This design was run with modified .lib files in place of the original ASAP7 PDK's. Gate delays, capacitances and power were changed (see the excerpt below), so these are not the results of the original ASAP7. The PDK's .lef, .gds and wire RC files are unchanged.

### src/rtl/channel_pkg.sv
// Shared types and constants for the channel impairment stage.
// Mode and state encodings, LFSR taps and a 2-bit popcount helper.
package channel_pkg;

  typedef enum logic [1:0] {
    MODE_CLEAN  = 2'b00,
    MODE_BURST  = 2'b01,
    MODE_RANDOM = 2'b10
  } mode_t;

  typedef enum logic [1:0] {
    IDLE   = 2'b00,
    ACTIVE = 2'b01,
    DONE   = 2'b10
  } state_t;

  // x^16 + x^14 + x^13 + x^11 + 1, right-shifting Galois form
  localparam logic [15:0] LFSR_TAPS = 16'hB400;

  function automatic logic [1:0] popcount2(input logic [1:0] v);
    return {1'b0, v[1]} + {1'b0, v[0]};
  endfunction

endpackage

### src/rtl/channel_lfsr.sv
// 16-bit Galois LFSR that steps once per asserted adv_i.
// state_o is the current value, before the step taken on this edge.
module channel_lfsr
  import channel_pkg::*;
#(
  parameter logic [15:0] SEED = 16'hACE1
) (
  input  logic        clk,
  input  logic        rst,
  input  logic        adv_i,
  output logic [15:0] state_o
);

  logic [15:0] lfsr_q, lfsr_d;

  always_comb begin
    lfsr_d = lfsr_q;
    if (adv_i) lfsr_d = (lfsr_q >> 1) ^ (lfsr_q[0] ? LFSR_TAPS : 16'h0000);
  end

  always_ff @(posedge clk) begin
    if (rst) lfsr_q <= SEED;
    else     lfsr_q <= lfsr_d;
  end

  assign state_o = lfsr_q;

endmodule

### src/rtl/channel_injector.sv
// Registers encoder symbols through to the decoder, XOR-ing an error mask onto
// selected symbols inside a measurement window and keeping BER counters.
//
// state  | meaning
// IDLE   | after reset, no symbol accepted yet
// ACTIVE | inside the measurement window, injection allowed
// DONE   | window complete, symbols pass clean, error counters frozen
module channel_injector
  import channel_pkg::*;
#(
  parameter int          PERIOD_LOG2 = 5,
  parameter int          BURST_LEN   = 2,
  parameter int          WINDOW      = 256,
  parameter logic [15:0] LFSR_SEED   = 16'hACE1
) (
  input  logic        clk,
  input  logic        rst,
  input  logic        enable_i,
  input  logic [1:0]  sym_i,
  input  logic [1:0]  mode_i,
  input  logic [1:0]  err_mask_i,
  output logic        valid_o,
  output logic [1:0]  sym_o,
  output logic        inj_o,
  output logic [15:0] sym_ct_o,
  output logic [15:0] err_sym_ct_o,
  output logic [15:0] bad_bit_ct_o,
  output logic        window_done_o
);

  localparam int          PERIOD      = 1 << PERIOD_LOG2;
  localparam logic [15:0] PHASE_MASK  = 16'(PERIOD - 1);
  localparam logic [15:0] BURST_START = 16'(PERIOD - BURST_LEN);
  localparam logic [15:0] LAST_K      = 16'(WINDOW - 1);
  localparam logic [15:0] CT_MAX      = 16'hFFFF;

  state_t      state_q, state_d;
  logic        valid_q;
  logic [1:0]  sym_q, sym_d;
  logic        inj_q, inj_d;
  logic [15:0] sym_ct_q, sym_ct_d;
  logic [15:0] err_ct_q, err_ct_d;
  logic [15:0] bad_ct_q, bad_ct_d;
  logic [15:0] lfsr;
  logic        sel;
  logic [16:0] bad_sum;

  channel_lfsr #(.SEED(LFSR_SEED)) u_lfsr (
    .clk     (clk),
    .rst     (rst),
    .adv_i   (enable_i),
    .state_o (lfsr)
  );

  // k is sym_ct_q; the LFSR value used is the one before this symbol's step
  always_comb begin
    sel = 1'b0;
    case (mode_i)
      MODE_BURST:  sel = (sym_ct_q & PHASE_MASK) >= BURST_START;
      MODE_RANDOM: sel = (lfsr & PHASE_MASK) == 16'h0000;
      default:     sel = 1'b0;
    endcase
    if (state_q == DONE) sel = 1'b0;
  end

  always_comb begin
    state_d  = state_q;
    sym_d    = sym_q;
    inj_d    = inj_q;
    sym_ct_d = sym_ct_q;
    err_ct_d = err_ct_q;
    bad_ct_d = bad_ct_q;
    bad_sum  = {1'b0, bad_ct_q} + {15'b0, popcount2(err_mask_i)};
    if (enable_i) begin
      sym_d = sel ? (sym_i ^ err_mask_i) : sym_i;
      inj_d = sel && (err_mask_i != 2'b00);
      if (sym_ct_q != CT_MAX) sym_ct_d = sym_ct_q + 16'd1;
      if (inj_d) begin
        if (err_ct_q != CT_MAX) err_ct_d = err_ct_q + 16'd1;
        bad_ct_d = bad_sum[16] ? CT_MAX : bad_sum[15:0];
      end
      case (state_q)
        IDLE:    state_d = (sym_ct_q == LAST_K) ? DONE : ACTIVE;
        ACTIVE:  if (sym_ct_q == LAST_K) state_d = DONE;
        default: state_d = state_q;
      endcase
    end
  end

  always_ff @(posedge clk) begin
    if (rst) begin
      state_q  <= IDLE;
      valid_q  <= 1'b0;
      sym_q    <= 2'b00;
      inj_q    <= 1'b0;
      sym_ct_q <= 16'h0000;
      err_ct_q <= 16'h0000;
      bad_ct_q <= 16'h0000;
    end else begin
      state_q  <= state_d;
      valid_q  <= enable_i;
      sym_q    <= sym_d;
      inj_q    <= inj_d;
      sym_ct_q <= sym_ct_d;
      err_ct_q <= err_ct_d;
      bad_ct_q <= bad_ct_d;
    end
  end

  assign valid_o       = valid_q;
  assign sym_o         = sym_q;
  assign inj_o         = inj_q;
  assign sym_ct_o      = sym_ct_q;
  assign err_sym_ct_o  = err_ct_q;
  assign bad_bit_ct_o  = bad_ct_q;
  assign window_done_o = (state_q == DONE);

endmodule

### config.mk
export PLATFORM = asap7
export DESIGN_NAME = channel_injector
export DESIGN_NICKNAME = d
export VERILOG_FILES = /design/src/rtl/channel_pkg.sv /design/src/rtl/channel_lfsr.sv /design/src/rtl/channel_injector.sv
export SDC_FILE = /design/constraint.sdc
export NUM_CORES = 1
export LEC_CHECK = 0
export ABC_CLOCK_PERIOD_IN_PS = 270
export BC_NLDM_LIB_FILES = /design/modified/asap7sc7p5t_AO_RVT_FF_nldm_211120.lib /design/modified/asap7sc7p5t_INVBUF_RVT_FF_nldm_220122.lib /design/modified/asap7sc7p5t_OA_RVT_FF_nldm_211120.lib /design/modified/asap7sc7p5t_SIMPLE_RVT_FF_nldm_211120.lib /design/modified/asap7sc7p5t_SEQ_RVT_FF_nldm_220123.lib
export BUFFER_PORTS_ARGS = -buffer_cell BUFx4_ASAP7_75t_R
export CAP_MARGIN = 10
export CORE_UTILIZATION = 52
export CORNER = BC
export DETAILED_ROUTE_END_ITERATION = 8
export GPL_ROUTABILITY_DRIVEN = 0
export PLACE_DENSITY = 0.82
export SETUP_SLACK_MARGIN = 10.0
export SLEW_MARGIN = 20
export SYNTH_ARGS = -nofsm -noshare
export SYNTH_HDL_FRONTEND = slang
export SYNTH_SLANG_ARGS = --single-unit
### constraint.sdc
# times in ps, capacitances in fF
create_clock -name clk -period 270 [get_ports clk]
set_clock_uncertainty 5 [all_clocks]
set_input_delay 54 -clock clk [delete_from_list [all_inputs] [get_ports clk]]
set_output_delay 54 -clock clk [all_outputs]
set_load 5 [all_outputs]
### asap7_excerpts/config.mk
# Excerpt of asap7/config.mk
# A value set with ?= is a default, which the design's own settings replace.
export DONT_USE_CELLS          = *x1p*_ASAP7* *xp*_ASAP7*
export DONT_USE_CELLS          += SDF* ICG*
export IO_PLACER_H             ?= M4
export IO_PLACER_V             ?= M5
export PLACE_DENSITY ?= 0.60
export MIN_ROUTING_LAYER       ?= M2
export MIN_CLK_ROUTING_LAYER   ?= M4
export MAX_ROUTING_LAYER       ?= M7
### asap7_excerpts/tech.lef
# Excerpt of asap7/lef/asap7_tech_1x_201209.lef
LAYER M1
  TYPE ROUTING ;
  DIRECTION VERTICAL ;
  PITCH 0.036 ;
  WIDTH 0.018 ;
END M1
LAYER M2
  TYPE ROUTING ;
  DIRECTION HORIZONTAL ;
  WIDTH 0.018 ;
  PITCH 0.045 0.036 ;
END M2
LAYER M3
  TYPE ROUTING ;
  DIRECTION VERTICAL ;
  PITCH 0.036 ;
  WIDTH 0.018 ;
END M3
LAYER M4
  TYPE ROUTING ;
  DIRECTION HORIZONTAL ;
  PITCH 0.048 ;
  WIDTH 0.024 ;
END M4
LAYER M5
  TYPE ROUTING ;
  DIRECTION VERTICAL ;
  PITCH 0.048 ;
  WIDTH 0.024 ;
END M5
LAYER M6
  TYPE ROUTING ;
  DIRECTION HORIZONTAL ;
  PITCH 0.064 ;
  WIDTH 0.032 ;
END M6
LAYER M7
  TYPE ROUTING ;
  DIRECTION VERTICAL ;
  PITCH 0.064 ;
  WIDTH 0.032 ;
  TYPE ROUTING ;
  DIRECTION VERTICAL ;
END M7
# Excerpt of asap7/lef/asap7sc7p5t_28_R_1x_220121a.lef
SITE asap7sc7p5t
  CLASS CORE ;
  SIZE 0.054 BY 0.270 ;
END asap7sc7p5t
### asap7_excerpts/setRC.tcl
# Excerpt of asap7/setRC.tcl
# Resistance in kohm and capacitance in fF, per um of wire. Final timing uses extracted values instead.
set_layer_rc -layer M2 -resistance 4.62311E-02 -capacitance 1.84542E-01
set_layer_rc -layer M3 -resistance 3.63251E-02 -capacitance 1.53955E-01
set_layer_rc -layer M4 -resistance 2.03083E-02 -capacitance 1.89434E-01
set_layer_rc -layer M5 -resistance 1.93005E-02 -capacitance 1.71593E-01
set_layer_rc -layer M6 -resistance 1.18619E-02 -capacitance 1.76146E-01
set_layer_rc -layer M7 -resistance 1.25311E-02 -capacitance 1.47030E-01
set_wire_rc -signal -resistance 3.23151E-02 -capacitance 1.73323E-01
set_wire_rc -clock -resistance 5.13971E-02 -capacitance 1.44549E-01
### asap7_excerpts/modified/cells.lib
/* Modified .lib (not the original ASAP7 values) */
/* An excerpt, not the whole library; the values are the modified ones that the flow read. Cells:
   for some kinds of gate, the type with the most instances after synthesis (run 1). Some cells of
   the worst setup path after layout (run 1) are included. Delay tables are given for some arcs of
   that path, cut to the rows and columns near its slews and loads. Of an arc's conditions, only
   those that set its delay on the path are kept. Further tables are examples, with their first few
   index points only. Units and nominal conditions, the same in each file, are given once. Other
   cells, attributes and tables are omitted. */
/* /design/modified/asap7sc7p5t_AO_RVT_FF_nldm_211120.lib (modified) */
library (asap7sc7p5t_AO_RVT_FF_nldm_211120) {
  delay_model : table_lookup;
  capacitive_load_unit (1,ff);
  leakage_power_unit : "1pW";
  time_unit : "1ps";
  voltage_unit : "1V";
  nom_voltage : 0.77;
  lu_table_template (delay_template_7x7_x1) {
    variable_1 : input_net_transition;
    variable_2 : total_output_net_capacitance;
  }
  cell (AO21x1_ASAP7_75t_R) {
    area : 0.08748;
    leakage_power () {
      value : 136.965;
    }
    pin (Y) {
      direction : output;
      function : "(A1 * A2) + (B)";
    }
    pin (A1) {
      direction : input;
      capacitance : 0.632408;
    }
    pin (A2) {
      direction : input;
      capacitance : 0.646856;
    }
    pin (B) {
      direction : input;
      capacitance : 0.647152;
    }
  }
  cell (AO221x2_ASAP7_75t_R) {
    area : 0.16038;
    pin (Y) {
      direction : output;
      function : "(A1 * A2) + (B1 * B2) + (C)";
      timing () {
        related_pin : "A1";
        timing_sense : positive_unate;
        timing_type : combinational;
        when : "(A2 * B1 * !B2 * !C)";
        cell_fall (delay_template_7x7_x1) {
          index_1 ("10, 20");
          index_2 ("2.88, 5.76, 11.52");
          values ( \
            "50.7827, 59.0485, 72.9082", \
            "53.789, 62.0735, 75.9145" \
          );
        }
      }
    }
    pin (A1) {
      direction : input;
      capacitance : 0.534423;
    }
    pin (A2) {
      direction : input;
      capacitance : 0.499218;
    }
    pin (B1) {
      direction : input;
      capacitance : 0.582042;
    }
    pin (B2) {
      direction : input;
      capacitance : 0.547874;
    }
    pin (C) {
      direction : input;
      capacitance : 0.544678;
    }
  }
}
/* /design/modified/asap7sc7p5t_INVBUF_RVT_FF_nldm_220122.lib (modified) */
library (asap7sc7p5t_INVBUF_RVT_FF_nldm_211120) {
  lu_table_template (delay_template_7x7_x1) {
    variable_1 : input_net_transition;
    variable_2 : total_output_net_capacitance;
  }
  power_lut_template (power_template_7x7_x1) {
    variable_1 : input_transition_time;
    variable_2 : total_output_net_capacitance;
  }
  cell (BUFx2_ASAP7_75t_R) {
    area : 0.0729;
    leakage_power () {
      value : 239.191;
    }
    pin (Y) {
      direction : output;
      function : "A";
    }
    pin (A) {
      direction : input;
      capacitance : 0.836711;
    }
  }
  cell (BUFx6f_ASAP7_75t_R) {
    area : 0.1458;
    pin (Y) {
      direction : output;
      function : "A";
      timing () {
        related_pin : "A";
        timing_sense : positive_unate;
        timing_type : combinational;
        cell_fall (delay_template_7x7_x1) {
          index_1 ("20, 40, 80");
          index_2 ("2.88, 5.76");
          values ( \
            "19.2355, 21.1591", \
            "24.4, 26.4303", \
            "31.6442, 33.852" \
          );
        }
      }
    }
    pin (A) {
      direction : input;
      capacitance : 1.93308;
    }
  }
  cell (INVx1_ASAP7_75t_R) {
    area : 0.04374;
    leakage_power () {
      value : 86.7591;
    }
    pin (Y) {
      direction : output;
      function : "!A";
      timing () {
        related_pin : "A";
        timing_sense : negative_unate;
        timing_type : combinational;
        cell_fall (delay_template_7x7_x1) {
          index_1 ("10, 20, 40");
          index_2 ("0.72, 1.44, 2.88");
          values ( \
            "7.56535, 10.159, 14.5532", \
            "9.52499, 13.0051, 18.3794", \
            "11.9693, 16.6614, 23.9287" \
          );
        }
      }
      internal_power () {
        related_pin : "A";
        rise_power (power_template_7x7_x1) {
          index_1 ("5, 10, 20");
          index_2 ("0.72, 1.44, 2.88");
          values ( \
            "0.279444, 0.287802, 0.294659", \
            "0.269057, 0.274087, 0.279177", \
            "0.272685, 0.27465, 0.27629" \
          );
        }
      }
    }
    pin (A) {
      direction : input;
      capacitance : 0.929854;
    }
  }
}
/* /design/modified/asap7sc7p5t_OA_RVT_FF_nldm_211120.lib (modified) */
library (asap7sc7p5t_OA_RVT_FF_nldm_211120) {
  lu_table_template (delay_template_7x7_x1) {
    variable_1 : input_net_transition;
    variable_2 : total_output_net_capacitance;
  }
  cell (OA211x2_ASAP7_75t_R) {
    area : 0.11664;
    leakage_power () {
      value : 201.062;
    }
    pin (Y) {
      direction : output;
      function : "(A1 * B * C) + (A2 * B * C)";
      timing () {
        related_pin : "A1";
        timing_sense : positive_unate;
        timing_type : combinational;
        cell_rise (delay_template_7x7_x1) {
          index_1 ("5, 10, 20");
          index_2 ("1.44, 2.88, 5.76");
          values ( \
            "23.8116, 27.3595, 33.2193", \
            "25.5578, 28.988, 34.876", \
            "28.9199, 32.4334, 38.2992" \
          );
        }
      }
    }
    pin (A1) {
      direction : input;
      capacitance : 0.719751;
    }
    pin (A2) {
      direction : input;
      capacitance : 0.758657;
    }
    pin (B) {
      direction : input;
      capacitance : 0.581233;
    }
    pin (C) {
      direction : input;
      capacitance : 0.594857;
    }
  }
}
/* /design/modified/asap7sc7p5t_SIMPLE_RVT_FF_nldm_211120.lib (modified) */
library (asap7sc7p5t_SIMPLE_RVT_FF_nldm_250407) {
  lu_table_template (delay_template_7x7) {
    variable_1 : input_net_transition;
    variable_2 : total_output_net_capacitance;
  }
  power_lut_template (power_template_7x7) {
    variable_1 : input_transition_time;
    variable_2 : total_output_net_capacitance;
  }
  cell (AND3x1_ASAP7_75t_R) {
    area : 0.08748;
    cell_leakage_power : 170.233;
    leakage_power () {
      value : 170.233;
    }
    pin (Y) {
      direction : output;
      function : "(A * B * C)";
      timing () {
        related_pin : "C";
        timing_sense : positive_unate;
        timing_type : combinational;
        cell_rise (delay_template_7x7) {
          index_1 ("10, 20");
          index_2 ("0.72, 1.44");
          values ( \
            "21.0087, 24.0771", \
            "22.4231, 25.5017" \
          );
        }
      }
    }
    pin (A) {
      direction : input;
      capacitance : 0.738254;
    }
    pin (B) {
      direction : input;
      capacitance : 0.692065;
    }
    pin (C) {
      direction : input;
      capacitance : 0.729321;
    }
  }
  cell (FAx1_ASAP7_75t_R) {
    area : 0.20412;
    cell_leakage_power : 407.204;
    leakage_power () {
      value : 407.204;
    }
    pin (CON) {
      direction : output;
      function : "(!A * !B) + (!A * !CI) + (!B * !CI)";
      timing () {
        related_pin : "A";
        timing_sense : negative_unate;
        timing_type : combinational;
        cell_rise (delay_template_7x7) {
          index_1 ("5, 10, 20");
          index_2 ("0.72, 1.44");
          values ( \
            "16.0126, 20.3216", \
            "17.5565, 21.88", \
            "20.3807, 24.704" \
          );
        }
      }
    }
    pin (SN) {
      direction : output;
      function : "(A * B * !CI) + (A * !B * CI) + (!A * B * CI) + (!A * !B * !CI)";
    }
    pin (A) {
      direction : input;
      capacitance : 2.81973;
    }
    pin (B) {
      direction : input;
      capacitance : 3.09393;
    }
    pin (CI) {
      direction : input;
      capacitance : 2.27878;
    }
  }
  cell (NAND2x1_ASAP7_75t_R) {
    area : 0.08748;
    cell_leakage_power : 141.664;
    leakage_power () {
      value : 141.664;
    }
    pin (Y) {
      direction : output;
      function : "(!A) + (!B)";
      timing () {
        related_pin : "B";
        timing_sense : negative_unate;
        timing_type : combinational;
        cell_rise (delay_template_7x7) {
          index_1 ("20, 40, 80");
          index_2 ("0.72, 1.44");
          values ( \
            "10.9504, 13.9956", \
            "14.5294, 18.5191", \
            "19.8921, 25.1454" \
          );
        }
      }
      internal_power () {
        related_pin : "B";
        rise_power (power_template_7x7) {
          index_1 ("5, 10");
          index_2 ("0.72, 1.44");
          values ( \
            "0.455826, 0.498365", \
            "0.41574, 0.452647" \
          );
        }
      }
    }
    pin (A) {
      direction : input;
      capacitance : 1.41346;
    }
    pin (B) {
      direction : input;
      capacitance : 1.41552;
    }
  }
  cell (NOR2x1_ASAP7_75t_R) {
    area : 0.08748;
    cell_leakage_power : 72.4792;
    leakage_power () {
      value : 72.4792;
    }
    pin (Y) {
      direction : output;
      function : "(!A * !B)";
      timing () {
        related_pin : "A";
        timing_sense : negative_unate;
        timing_type : combinational;
        cell_rise (delay_template_7x7) {
          index_1 ("5, 10, 20");
          index_2 ("0.72, 1.44, 2.88");
          values ( \
            "7.89409, 10.0919, 14.3906", \
            "9.31204, 11.58, 15.9002", \
            "11.1388, 13.8429, 18.6433" \
          );
        }
      }
    }
    pin (A) {
      direction : input;
      capacitance : 1.10033;
    }
    pin (B) {
      direction : input;
      capacitance : 1.11523;
    }
  }
  cell (OR3x1_ASAP7_75t_R) {
    area : 0.08748;
    cell_leakage_power : 199.49;
    leakage_power () {
      value : 199.49;
    }
    pin (Y) {
      direction : output;
      function : "(A) + (B) + (C)";
    }
    pin (A) {
      direction : input;
      capacitance : 0.804045;
    }
    pin (B) {
      direction : input;
      capacitance : 0.75422;
    }
    pin (C) {
      direction : input;
      capacitance : 0.79491;
    }
  }
  cell (OR4x1_ASAP7_75t_R) {
    area : 0.10206;
    pin (Y) {
      direction : output;
      function : "(A) + (B) + (C) + (D)";
      timing () {
        related_pin : "A";
        timing_sense : positive_unate;
        timing_type : combinational;
        cell_fall (delay_template_7x7) {
          index_1 ("5, 10, 20");
          index_2 ("1.44, 2.88, 5.76");
          values ( \
            "27.7694, 33.0909, 42.0402", \
            "28.9595, 34.2691, 43.2178", \
            "32, 37.3041, 46.2602" \
          );
        }
      }
    }
    pin (A) {
      direction : input;
      capacitance : 0.808024;
    }
    pin (B) {
      direction : input;
      capacitance : 0.754783;
    }
    pin (C) {
      direction : input;
      capacitance : 0.753171;
    }
    pin (D) {
      direction : input;
      capacitance : 0.775445;
    }
  }
  cell (XNOR2x2_ASAP7_75t_R) {
    area : 0.16038;
    cell_leakage_power : 257.79;
    leakage_power () {
      value : 257.79;
    }
    pin (Y) {
      direction : output;
      function : "(A * B) + (!A * !B)";
      timing () {
        related_pin : "A";
        timing_sense : non_unate;
        timing_type : combinational;
        cell_rise (delay_template_7x7) {
          index_1 ("5, 10, 20");
          index_2 ("1.44, 2.88, 5.76");
          values ( \
            "21.9794, 24.3829, 28.6979", \
            "23.2041, 25.6133, 29.924", \
            "25.3477, 27.7538, 32.0756" \
          );
        }
      }
    }
    pin (A) {
      direction : input;
      capacitance : 1.158;
    }
    pin (B) {
      direction : input;
      capacitance : 1.08534;
    }
  }
}
/* /design/modified/asap7sc7p5t_SEQ_RVT_FF_nldm_220123.lib (modified) */
library (asap7sc7p5t_SEQ_RVT_FF_nldm_220123) {
  lu_table_template (delay_template_7x7) {
    variable_1 : input_net_transition;
    variable_2 : total_output_net_capacitance;
  }
  power_lut_template (passive_power_template_7x1) {
    variable_1 : input_transition_time;
  }
  cell (DFFHQNx1_ASAP7_75t_R) {
    area : 0.2916;
    leakage_power () {
      value : 283.312;
    }
    pin (QN) {
      direction : output;
      function : "IQN";
      timing () {
        related_pin : "CLK";
        timing_sense : non_unate;
        timing_type : rising_edge;
        cell_rise (delay_template_7x7) {
          index_1 ("20, 40, 80");
          index_2 ("0.72, 1.44, 2.88");
          values ( \
            "41.6809, 45.3475, 51.3378", \
            "45.7572, 49.4306, 55.4188", \
            "51.0635, 54.7367, 60.7261" \
          );
        }
      }
    }
    pin (CLK) {
      direction : input;
      capacitance : 0.793455;
      internal_power () {
        when : "(!D * !QN)";
        fall_power (passive_power_template_7x1) {
          index_1 ("5, 10");
          values ( \
            "1.29929, 1.2888" \
          );
        }
      }
    }
    pin (D) {
      direction : input;
      capacitance : 0.944452;
    }
    ff (IQN,IQNN) {
      clocked_on : "CLK";
      next_state : "!D";
    }
  }
}
The following results are with the modified .lib, not the original.
==> Use of the excerpt's cells after synthesis (run 1) <==
{ "synth_cell_usage": {"columns": ["cell", "count", "total_area_um2"], "rows": [
  ["DFFHQNx1", 70, 20.412],
  ["INVx1", 64, 2.799],
  ["NAND2x1", 43, 3.762],
  ["AND3x1", 25, 2.187],
  ["OR3x1", 21, 1.837],
  ["OR4x1", 17, 1.735],
  ["AO21x1", 16, 1.400],
  ["OA211x2", 15, 1.750],
  ["XNOR2x2", 13, 2.085],
  ["BUFx2", 12, 0.875],
  ["NOR2x1", 5, 0.437],
  ["BUFx6f", 2, 0.292],
  ["FAx1", 1, 0.204],
  ["AO221x2", 1, 0.160],
  ["other types (20)", 91, 10.016],
  ["all cells", 396, 49.951]
]} }

==> Worst setup path after layout (run 1), arc by arc <==
With extracted wires. A load is pins plus wire; the timer also models wire resistance, so a delay can differ from the table's value at that load.
{ "layout_launch": {"path_kind": "flip-flop to flip-flop", "launch_clk_at_ps": 63.4} }
{ "layout_path_arcs": {"columns": ["cell", "arc", "edge_in_out", "input_wire_delay_ps", "input_transition_ps", "fanout", "load_fF", "cell_delay_ps"], "rows": [
  ["DFFHQNx1", "CLK->QN", "rise->rise", 0.0, 39.6, 2, 2.03, 51.7],
  ["INVx1", "A->Y", "rise->fall", 0.1, 23.2, 2, 1.79, 14.9],
  ["AO221x2", "A1->Y", "fall->fall", 0.1, 18.7, 4, 3.60, 55.3],
  ["AO221x2", "C->Y", "fall->fall", 0.3, 28.4, 2, 3.53, 60.9],
  ["BUFx6f", "A->Y", "fall->fall", 0.3, 28.2, 5, 4.77, 22.2],
  ["OR4x1", "A->Y", "fall->fall", 0.9, 10.6, 2, 2.44, 32.7],
  ["NAND2x1", "B->Y", "fall->rise", 0.2, 21.6, 1, 0.87, 11.9],
  ["AND3x1", "C->Y", "rise->rise", 0.1, 12.9, 1, 1.08, 22.9]
]} }
{ "layout_path_end": {"arrival_time_ps": 338.2, "t_required_ps": 317.8, "setup_slack_ps": -20.4} }

The following results are with the modified .lib, not the original.
==> results of run 1 <==
[cells by family after synthesis]
family	count (synthesis)	synth area share, %
simple gates	162	30.4
buf+inv	81	8.38
flops	70	40.9
compound gates	64	14.1
xor+xnor	18	5.90
fa+ha+maj	1	0.409
[worst paths after layout]
check / to / cells past startpoint
worst min register to register: err_sym_ct_o[15]$_SDFFE_PP0P_ / 1
worst max-delay path: err_sym_ct_o[6]$_SDFFE_PP0P_ / 7
worst min-delay path: err_sym_ct_o[15]$_SDFFE_PP0P_ / 2
worst max register to register: err_sym_ct_o[6]$_SDFFE_PP0P_ / 7
[metal layers]
metal,up-vias,track usage [%],share of wire [%]
M7,-,0,0
M3,211,18.5,51
M6,0,0,0
M4,45,2.68,9.7
M5,0,3.10,4.0
M1,1554,-,-
M2,2000,17.6,35
[worst max-delay path, cell delays in order (launching register included)]
cell and delay, ps:
DFFHQNx1 52, INVx1 15, AO221x2 55, AO221x2 61
BUFx6f 22, OR4x1 33, NAND2x1 12, AND3x1 23
[registers in the layout (all words and copies together) (netlist names)]
signal          flops
err_sym_ct_o       16
valid_o             1
inj_o               1
bad_bit_ct_o       16
sym_ct_o           16
sym_o               2
u_lfsr.state_o     16
state_q             2
[where the power goes]
part           total (mW)  switching [mW]  internal [mW]
clock               0.470           0.209          0.261
sequential          0.719         0.00736          0.711
combinational      0.0963          0.0419         0.0543
total                1.29           0.258           1.03
[repair_timing]
action / CTS / global route
setup buffers: 8 / 3
pin swaps: 42 / 23
resized for setup: 9 / 8
cloned: 3 / 0
setup endpoints to repair: 45 / 49
[per-stage QoR]
stage	total power [mW]	worst slack [ps]	cell area (um^2)	TNS, ps	cells
after CTS	1.29	-21.5	65.0	-408	589
after global routing	1.30	-25.0	65.6	-565	592
final	1.29	-20.4	65.6	-361	592
after global placement	0.838	-49.6	61.7	-1045	562
after detailed placement	0.839	-55.0	61.7	-1118	562
after floorplan	0.815	-27.8	50.3	-407	396
[area by class of cell]
cell class / instances / area [um^2] / area share, %
multi-input combinational: 247 / 26.2 / 40.0
sequential: 70 / 20.5 / 31.2
timing repair buffer: 121 / 11.7 / 17.8
inverter: 66 / 3.03 / 4.63
tap: 72 / 2.10 / 3.20
clock buffer: 13 / 1.76 / 2.69
clock inverter: 3 / 0.248 / 0.378
[placed cells by master (no fill, tap or decap), types with 2 or more instances in the layout]
cell and count:
BUFx4 60, NAND2x2 2, AND4x1 6, BUFx2 9, OR5x1 10, OR3x1 19, OA21x2 11, OR4x1 16
NOR2x2 3, DFFHQNx1 65, OAI21x1 10, INVx2 8, AND3x1 25, DFFHQNx2 5, BUFx24 2, INVx1 57
AND2x2 15, OR2x2 15, AOI21x1 7, AO21x2 2, INVx3 3, AO21x1 16, NOR2x1 4, XNOR2x2 13
OA211x2 15, BUFx6f 4, BUFx4f 2, NAND2x1 41, AO221x2 2, XNOR2x1 4, BUFx3 57, NOR3x2 2
OR3x2 2
==> results.md, run 1 <==
- Status: complete, but fails checks
- Failing checks: negative setup slack
- CP max FO: 5
- Top post-synthesis cells by count: DFFHQNx1 (70), INVx1 (64), NAND2x1 (43), AND3x1 (25), OR3x1 (21)
- # rows: 36
- Largest net degree at the start of global routing: 26
- Avg Vias per Cell: 6.44
- Max Clk Rate: roughly 3400 MHz
- Final setup violating endpoints: 36
- Synth area leaders: DFFHQNx1 (41%), NAND2x1 (7.5%), INVx1 (5.6%), AND3x1 (4.4%), XNOR2x2 (4.2%)
- Clk root buf: BUFx2
- Max cap viols: 0
- CTS sink cnt: 70
- Cell with the most instances after synthesis: DFFHQNx1
- Asr flop ratio synth: 0%
- Fillers: 472
- H-tree depth: 3
- DR WL M3: 488 um
- RSZ-0062 raised after global routing: true
- Wire length on M4: 92 um
- Synth warnings: 1
- Util after Layout: 69.0%
- Final Hold Viols: 0
- Wire per inst: about 1.6 um
- Ports: 62
- Worst EP arrival: between 300 and 400 ps
- Avg Cell Area, Syn: 0.126 um^2
- R2R setup slack: -20 ps
- Leak: 111 nW
- First-pass GRT wire length: 1570 um
- Final WS setup: -20.4 ps
- Nets: 525
- Synth-to-Final Area Change: 31.2%
- Antenna diode count: 0
- Slew Limit Fails: 0
- Sequential-to-total area share from yosys stat: 40.9%
- Port buffer count: 61
- Fin crit period: 290 ps
- Share of cells above drive strength 1: roughly 46%
- IR drop worst, VDD: between 8 and 9 mV
- Synth area leader: DFFHQNx1
- Inserted Clock Buffers: 9
- Total grt overflow: 0
- DRT Pass-1 Iters: 3
- Die H: ~12 um
- Hold Path Origin: rst
- Max-slew headroom: 77.1%
- Post-route DRC: 0
- Startpoint Class: register
- Hold WC Path Type: in -> reg
- Total GRT Usage: 8.61%
- CP endpoint kind: register
- Die X: 11.8 um
- Power Density: between 15000 and 20000 nW/um^2
- ANT nets after route: 0
- Yosys reg bits: 70
- Ys flop type: DFFHQNx1
- CTS tree: done
- CORE AREA: 95.0 um^2
- Starting density of the core: approximately 53%
- CTS clk-pin slew, worst paths: 45 ps
- Clk Latency, worst-skew pair: 66 ps
- Drt first-iter violations: 82
- Syn_nets: 406
- Clock buffer depth: 2
- Post-synth top area share: about 40%
- FF-to-FF Start: state_q[1]$_SDFFE_PP0P_
- Worst-Margin Slew: 73.3 ps
- Vias in the first global route: approximately 3700
- Critical path launch point: state_q[1]$_SDFFE_PP0P_
- Post-Synthesis Cell Area: about 50 um^2
- Vias: 3810
- M2 Wirelength: around 330 um
- Hold buffer count at cts: 0
- Tcrit/Tclk final: 108%
- Final HPWL from detailed placement: just over 700 um
- Smallest hold slack: between 10 and 15 ps
- Die area: 139 um^2
- Cells after Synth: 396
- Crit Path Category: reg -> reg
- Synth unique cells: 34
- Worst path required time: about 320 ps
- DRT Wirelength: 953 um
No activity file was read; power rests on OpenSTA's default activity.
==> run 2, diff against run 1 <==
--- a/config.mk
+++ b/config.mk
@@ -9,13 +9,12 @@
 export BC_NLDM_LIB_FILES = /design/modified/asap7sc7p5t_AO_RVT_FF_nldm_211120.lib /design/modified/asap7sc7p5t_INVBUF_RVT_FF_nldm_220122.lib /design/modified/asap7sc7p5t_OA_RVT_FF_nldm_211120.lib /design/modified/asap7sc7p5t_SIMPLE_RVT_FF_nldm_211120.lib /design/modified/asap7sc7p5t_SEQ_RVT_FF_nldm_220123.lib
 export BUFFER_PORTS_ARGS = -buffer_cell BUFx4_ASAP7_75t_R
 export CAP_MARGIN = 10
-export CORE_UTILIZATION = 52
+export CORE_UTILIZATION = 45
 export CORNER = BC
 export DETAILED_ROUTE_END_ITERATION = 8
 export GPL_ROUTABILITY_DRIVEN = 0
-export PLACE_DENSITY = 0.82
+export PLACE_DENSITY = 0.74
 export SETUP_SLACK_MARGIN = 10.0
-export SLEW_MARGIN = 20
 export SYNTH_ARGS = -nofsm -noshare
 export SYNTH_HDL_FRONTEND = slang
 export SYNTH_SLANG_ARGS = --single-unit
The following results are with the modified .lib, not the original.
==> results.md, run 2 (same netlist as run 1, synthesis figures left out) <==
- Die X: 12.5 um (+6.2%)
- IR drop worst, VDD: 8.45 mV (-1.2%)
- Antenna diode count: 0 (unchanged)
- Synth-to-Final Area Change: 29.9%
- Post-Place Setup Slack: -51.4 ps (+3.54 ps)
- Clk Latency, worst-skew pair: 64 ps (-2 ps)
- Psw: 0.235 mW (-9.0%)
- Slew Limit Fails: 0 (unchanged)
- Die area: 157 um^2 (+13%)
- CTS tree: done
- Commonest non-fill, non-tap cell in the layout: DFFHQNx1
- Nets: 525 (unchanged)
- Inserted Clock Buffers: 9 (unchanged)
- Avg Vias per Cell: 6.29 (-2.2%)
- Reg2Reg Depth: 7 (unchanged)
- CORE AREA: 107 um^2 (+13%)
- Worst-Margin Slew: 77.5 ps (+4.19 ps)
- Final Cell Area: 64.9 um^2 (-1.0%)
- Final HPWL from detailed placement: 706 um (-2.2%)
- First-pass GRT wire length: 1570 um (+0.13%)
- Final TNS setup: -302 ps (+59.4 ps)
- Total grt overflow: 0 (unchanged)
- Final Hold Viols: 0 (unchanged)
- Final setup violating endpoints: 31 (-14%)
- Sequential Power Share: 64.2% (+8.3 points)
- Crit-path max cell delay: 59 ps (-2 ps)
- Comb power frac: 8.4% (+0.9 points)
- Max Clk Rate: 3480 MHz (+1.0%)
- Power share of the clock group: 27.4% (-9.2 points)
- Max-slew headroom: 75.8% (-1.3 points)
- Vias: 3745 (-1.7%)
- Total GRT Usage: 7.76% (-0.85 points)
- Commonest cells after routing, fill and taps aside: DFFHQNx1 (67), BUFx4 (60), INVx1 (58)
- Startpoint Class: register
- Drt first-iter violations: 93 (+13%)
- Hold depth: 2 (unchanged)
- Power Density: 17200 nW/um^2 (-12%)
- Post-route DRC: 0 (unchanged)
- CTS sink cnt: 70 (unchanged)
- Status: complete, but fails checks
- DRT Wirelength: 958 um (+0.52%)
- Ports: 62 (unchanged)
- Crit Path Category: reg -> reg
- Share of cells above drive strength 1: 44.9% (-0.68 points)
- H-tree depth: 3 (unchanged)
- Largest net degree at the start of global routing: 31 (+19%)
- Starting density of the core: 46.5% (-6.1 points)
- # rows: 38 (+5.6%)
- Critical-path top delay cell: AO221x2
- CP endpoint kind: register
- Sw frac: 21.0% (+0.92 points)
- CTS clk-pin slew, worst paths: 38 ps (-6 ps)
- Failing checks: negative setup slack
- Worst-path cell chain: INVx1 > AO221x2 > AO221x2 > BUFx6f > OR4x1 > NAND2x1 > AND3x1
- Fin crit period: 287 ps (-2.94 ps)
- Internal power: 0.884 mW (-14%)
- Tcrit/Tclk final: 106% (-1.1 points)
- Worst path required time: 317 ps (about the same)
- Clk root buf: BUFx2
- Clock buffer depth: 2 (unchanged)
- ANT nets after route: 0 (unchanged)
- DRT Pass-1 Iters: 3 (unchanged)
- RSZ-0062 raised after global routing: true
- R2R setup slack: -17 ps (+3 ps)
- Port buffer count: 61 (unchanged)
- Leak: 110 nW (-1.2%)
- Most Frequent Cell on Critical Path: AO221x2
- Die H: 12.5 um (+6.2%)
- Smallest hold slack: 12.3 ps (+1.89 ps)
- Worst EP arrival: 334 ps (-4 ps)
- Final WS setup: -17.4 ps (+2.94 ps)
- Vias in the first global route: 3616 (-2.0%)
- Hold WC Path Type: in -> reg
- Wire per inst: 1.61 um (about the same)
- Max cap viols: 0 (unchanged)
- Placed instance area: 61.4 um^2 (-0.52%)
- CP max FO: 5 (unchanged)
## run 2: cell count changes in the layout (fill, tap and decap cells not counted), moves of 2 or more
cell | before | now
DFFHQNx2 | 5 | 3
DFFHQNx1 | 65 | 67
BUFx6f | 4 | 6
BUFx2 | 9 | 12
BUFx24 | 2 | 0
## run 2: repair_timing
| item | CTS | global route |
|---|---|---|
| gates cloned | 2 | 0 |
| pin swaps | 35 | 11 |
| resized for setup | 9 | 6 |
| hold buffers | 0 | 0 |
| setup buffers | 12 | 5 |
| setup endpoints to repair | 43 | 45 |
## run 2: stage by stage
step                power [mW]  util (%)  instances
floorplan                0.815         -        396
global placement         0.836      57.1        561
detailed placement       0.837      57.1        561
CTS                       1.12      59.8        590
global route              1.14      60.4        595
finish                    1.12      60.4        595
## run 2: metal layers
| metal | share of wire [%] | track usage [%] | wire (um) | vias up |
|---|---|---|---|---|
| M1 | - | - | - | 1550 |
| M2 | 37 | 16.2 | 354 | 1962 |
| M3 | 50 | 15.7 | 479 | 194 |
| M4 | 9.0 | 3.39 | 86 | 39 |
| M5 | 4.0 | 2.69 | 38 | 0 |
| M6 | 0 | 0 | 0 | 0 |
| M7 | 0 | 0 | 0 | - |
## run 2: path summary, 6_finish.rpt
| kind | start | endpoint |
|---|---|---|
| worst max-delay path | state_q[1]$_SDFFE_PP0P_ | err_sym_ct_o[3]$_SDFFE_PP0P_ |
| worst min register to register | err_sym_ct_o[15]$_SDFFE_PP0P_ | err_sym_ct_o[15]$_SDFFE_PP0P_ |
| worst max register to register | state_q[1]$_SDFFE_PP0P_ | err_sym_ct_o[3]$_SDFFE_PP0P_ |
| worst min-delay path | rst | err_sym_ct_o[15]$_SDFFE_PP0P_ |
## run 2: cell type report
cell class              instances  area, um^2
fillers                       568        42.6
multi-input cells             246        26.1
flip-flops and latches         70        20.5
repair buffers                122        11.9
inverters                      66        3.02
well taps                      76        2.22
clock buffers                  14        1.11
clock inverters                 1      0.0729
## run 2: power by group through the flow
stage	clock [mW]	sequential, mW	combinational [mW]
after floorplan	0	0.746	0.0698
after global placement	0	0.744	0.0922
after detailed placement	0	0.744	0.0926
after CTS	0.309	0.718	0.0943
after global routing	0.320	0.719	0.0975
final	0.306	0.718	0.0944
## run 2: critical path: cells and delay by family, from the launching register on
kind,cells,cell delay (ps)
flip-flops,1,52
buffers and inverters,2,37
AO/OA/AOI/OAI,2,111
AND/OR/NAND/NOR,3,68
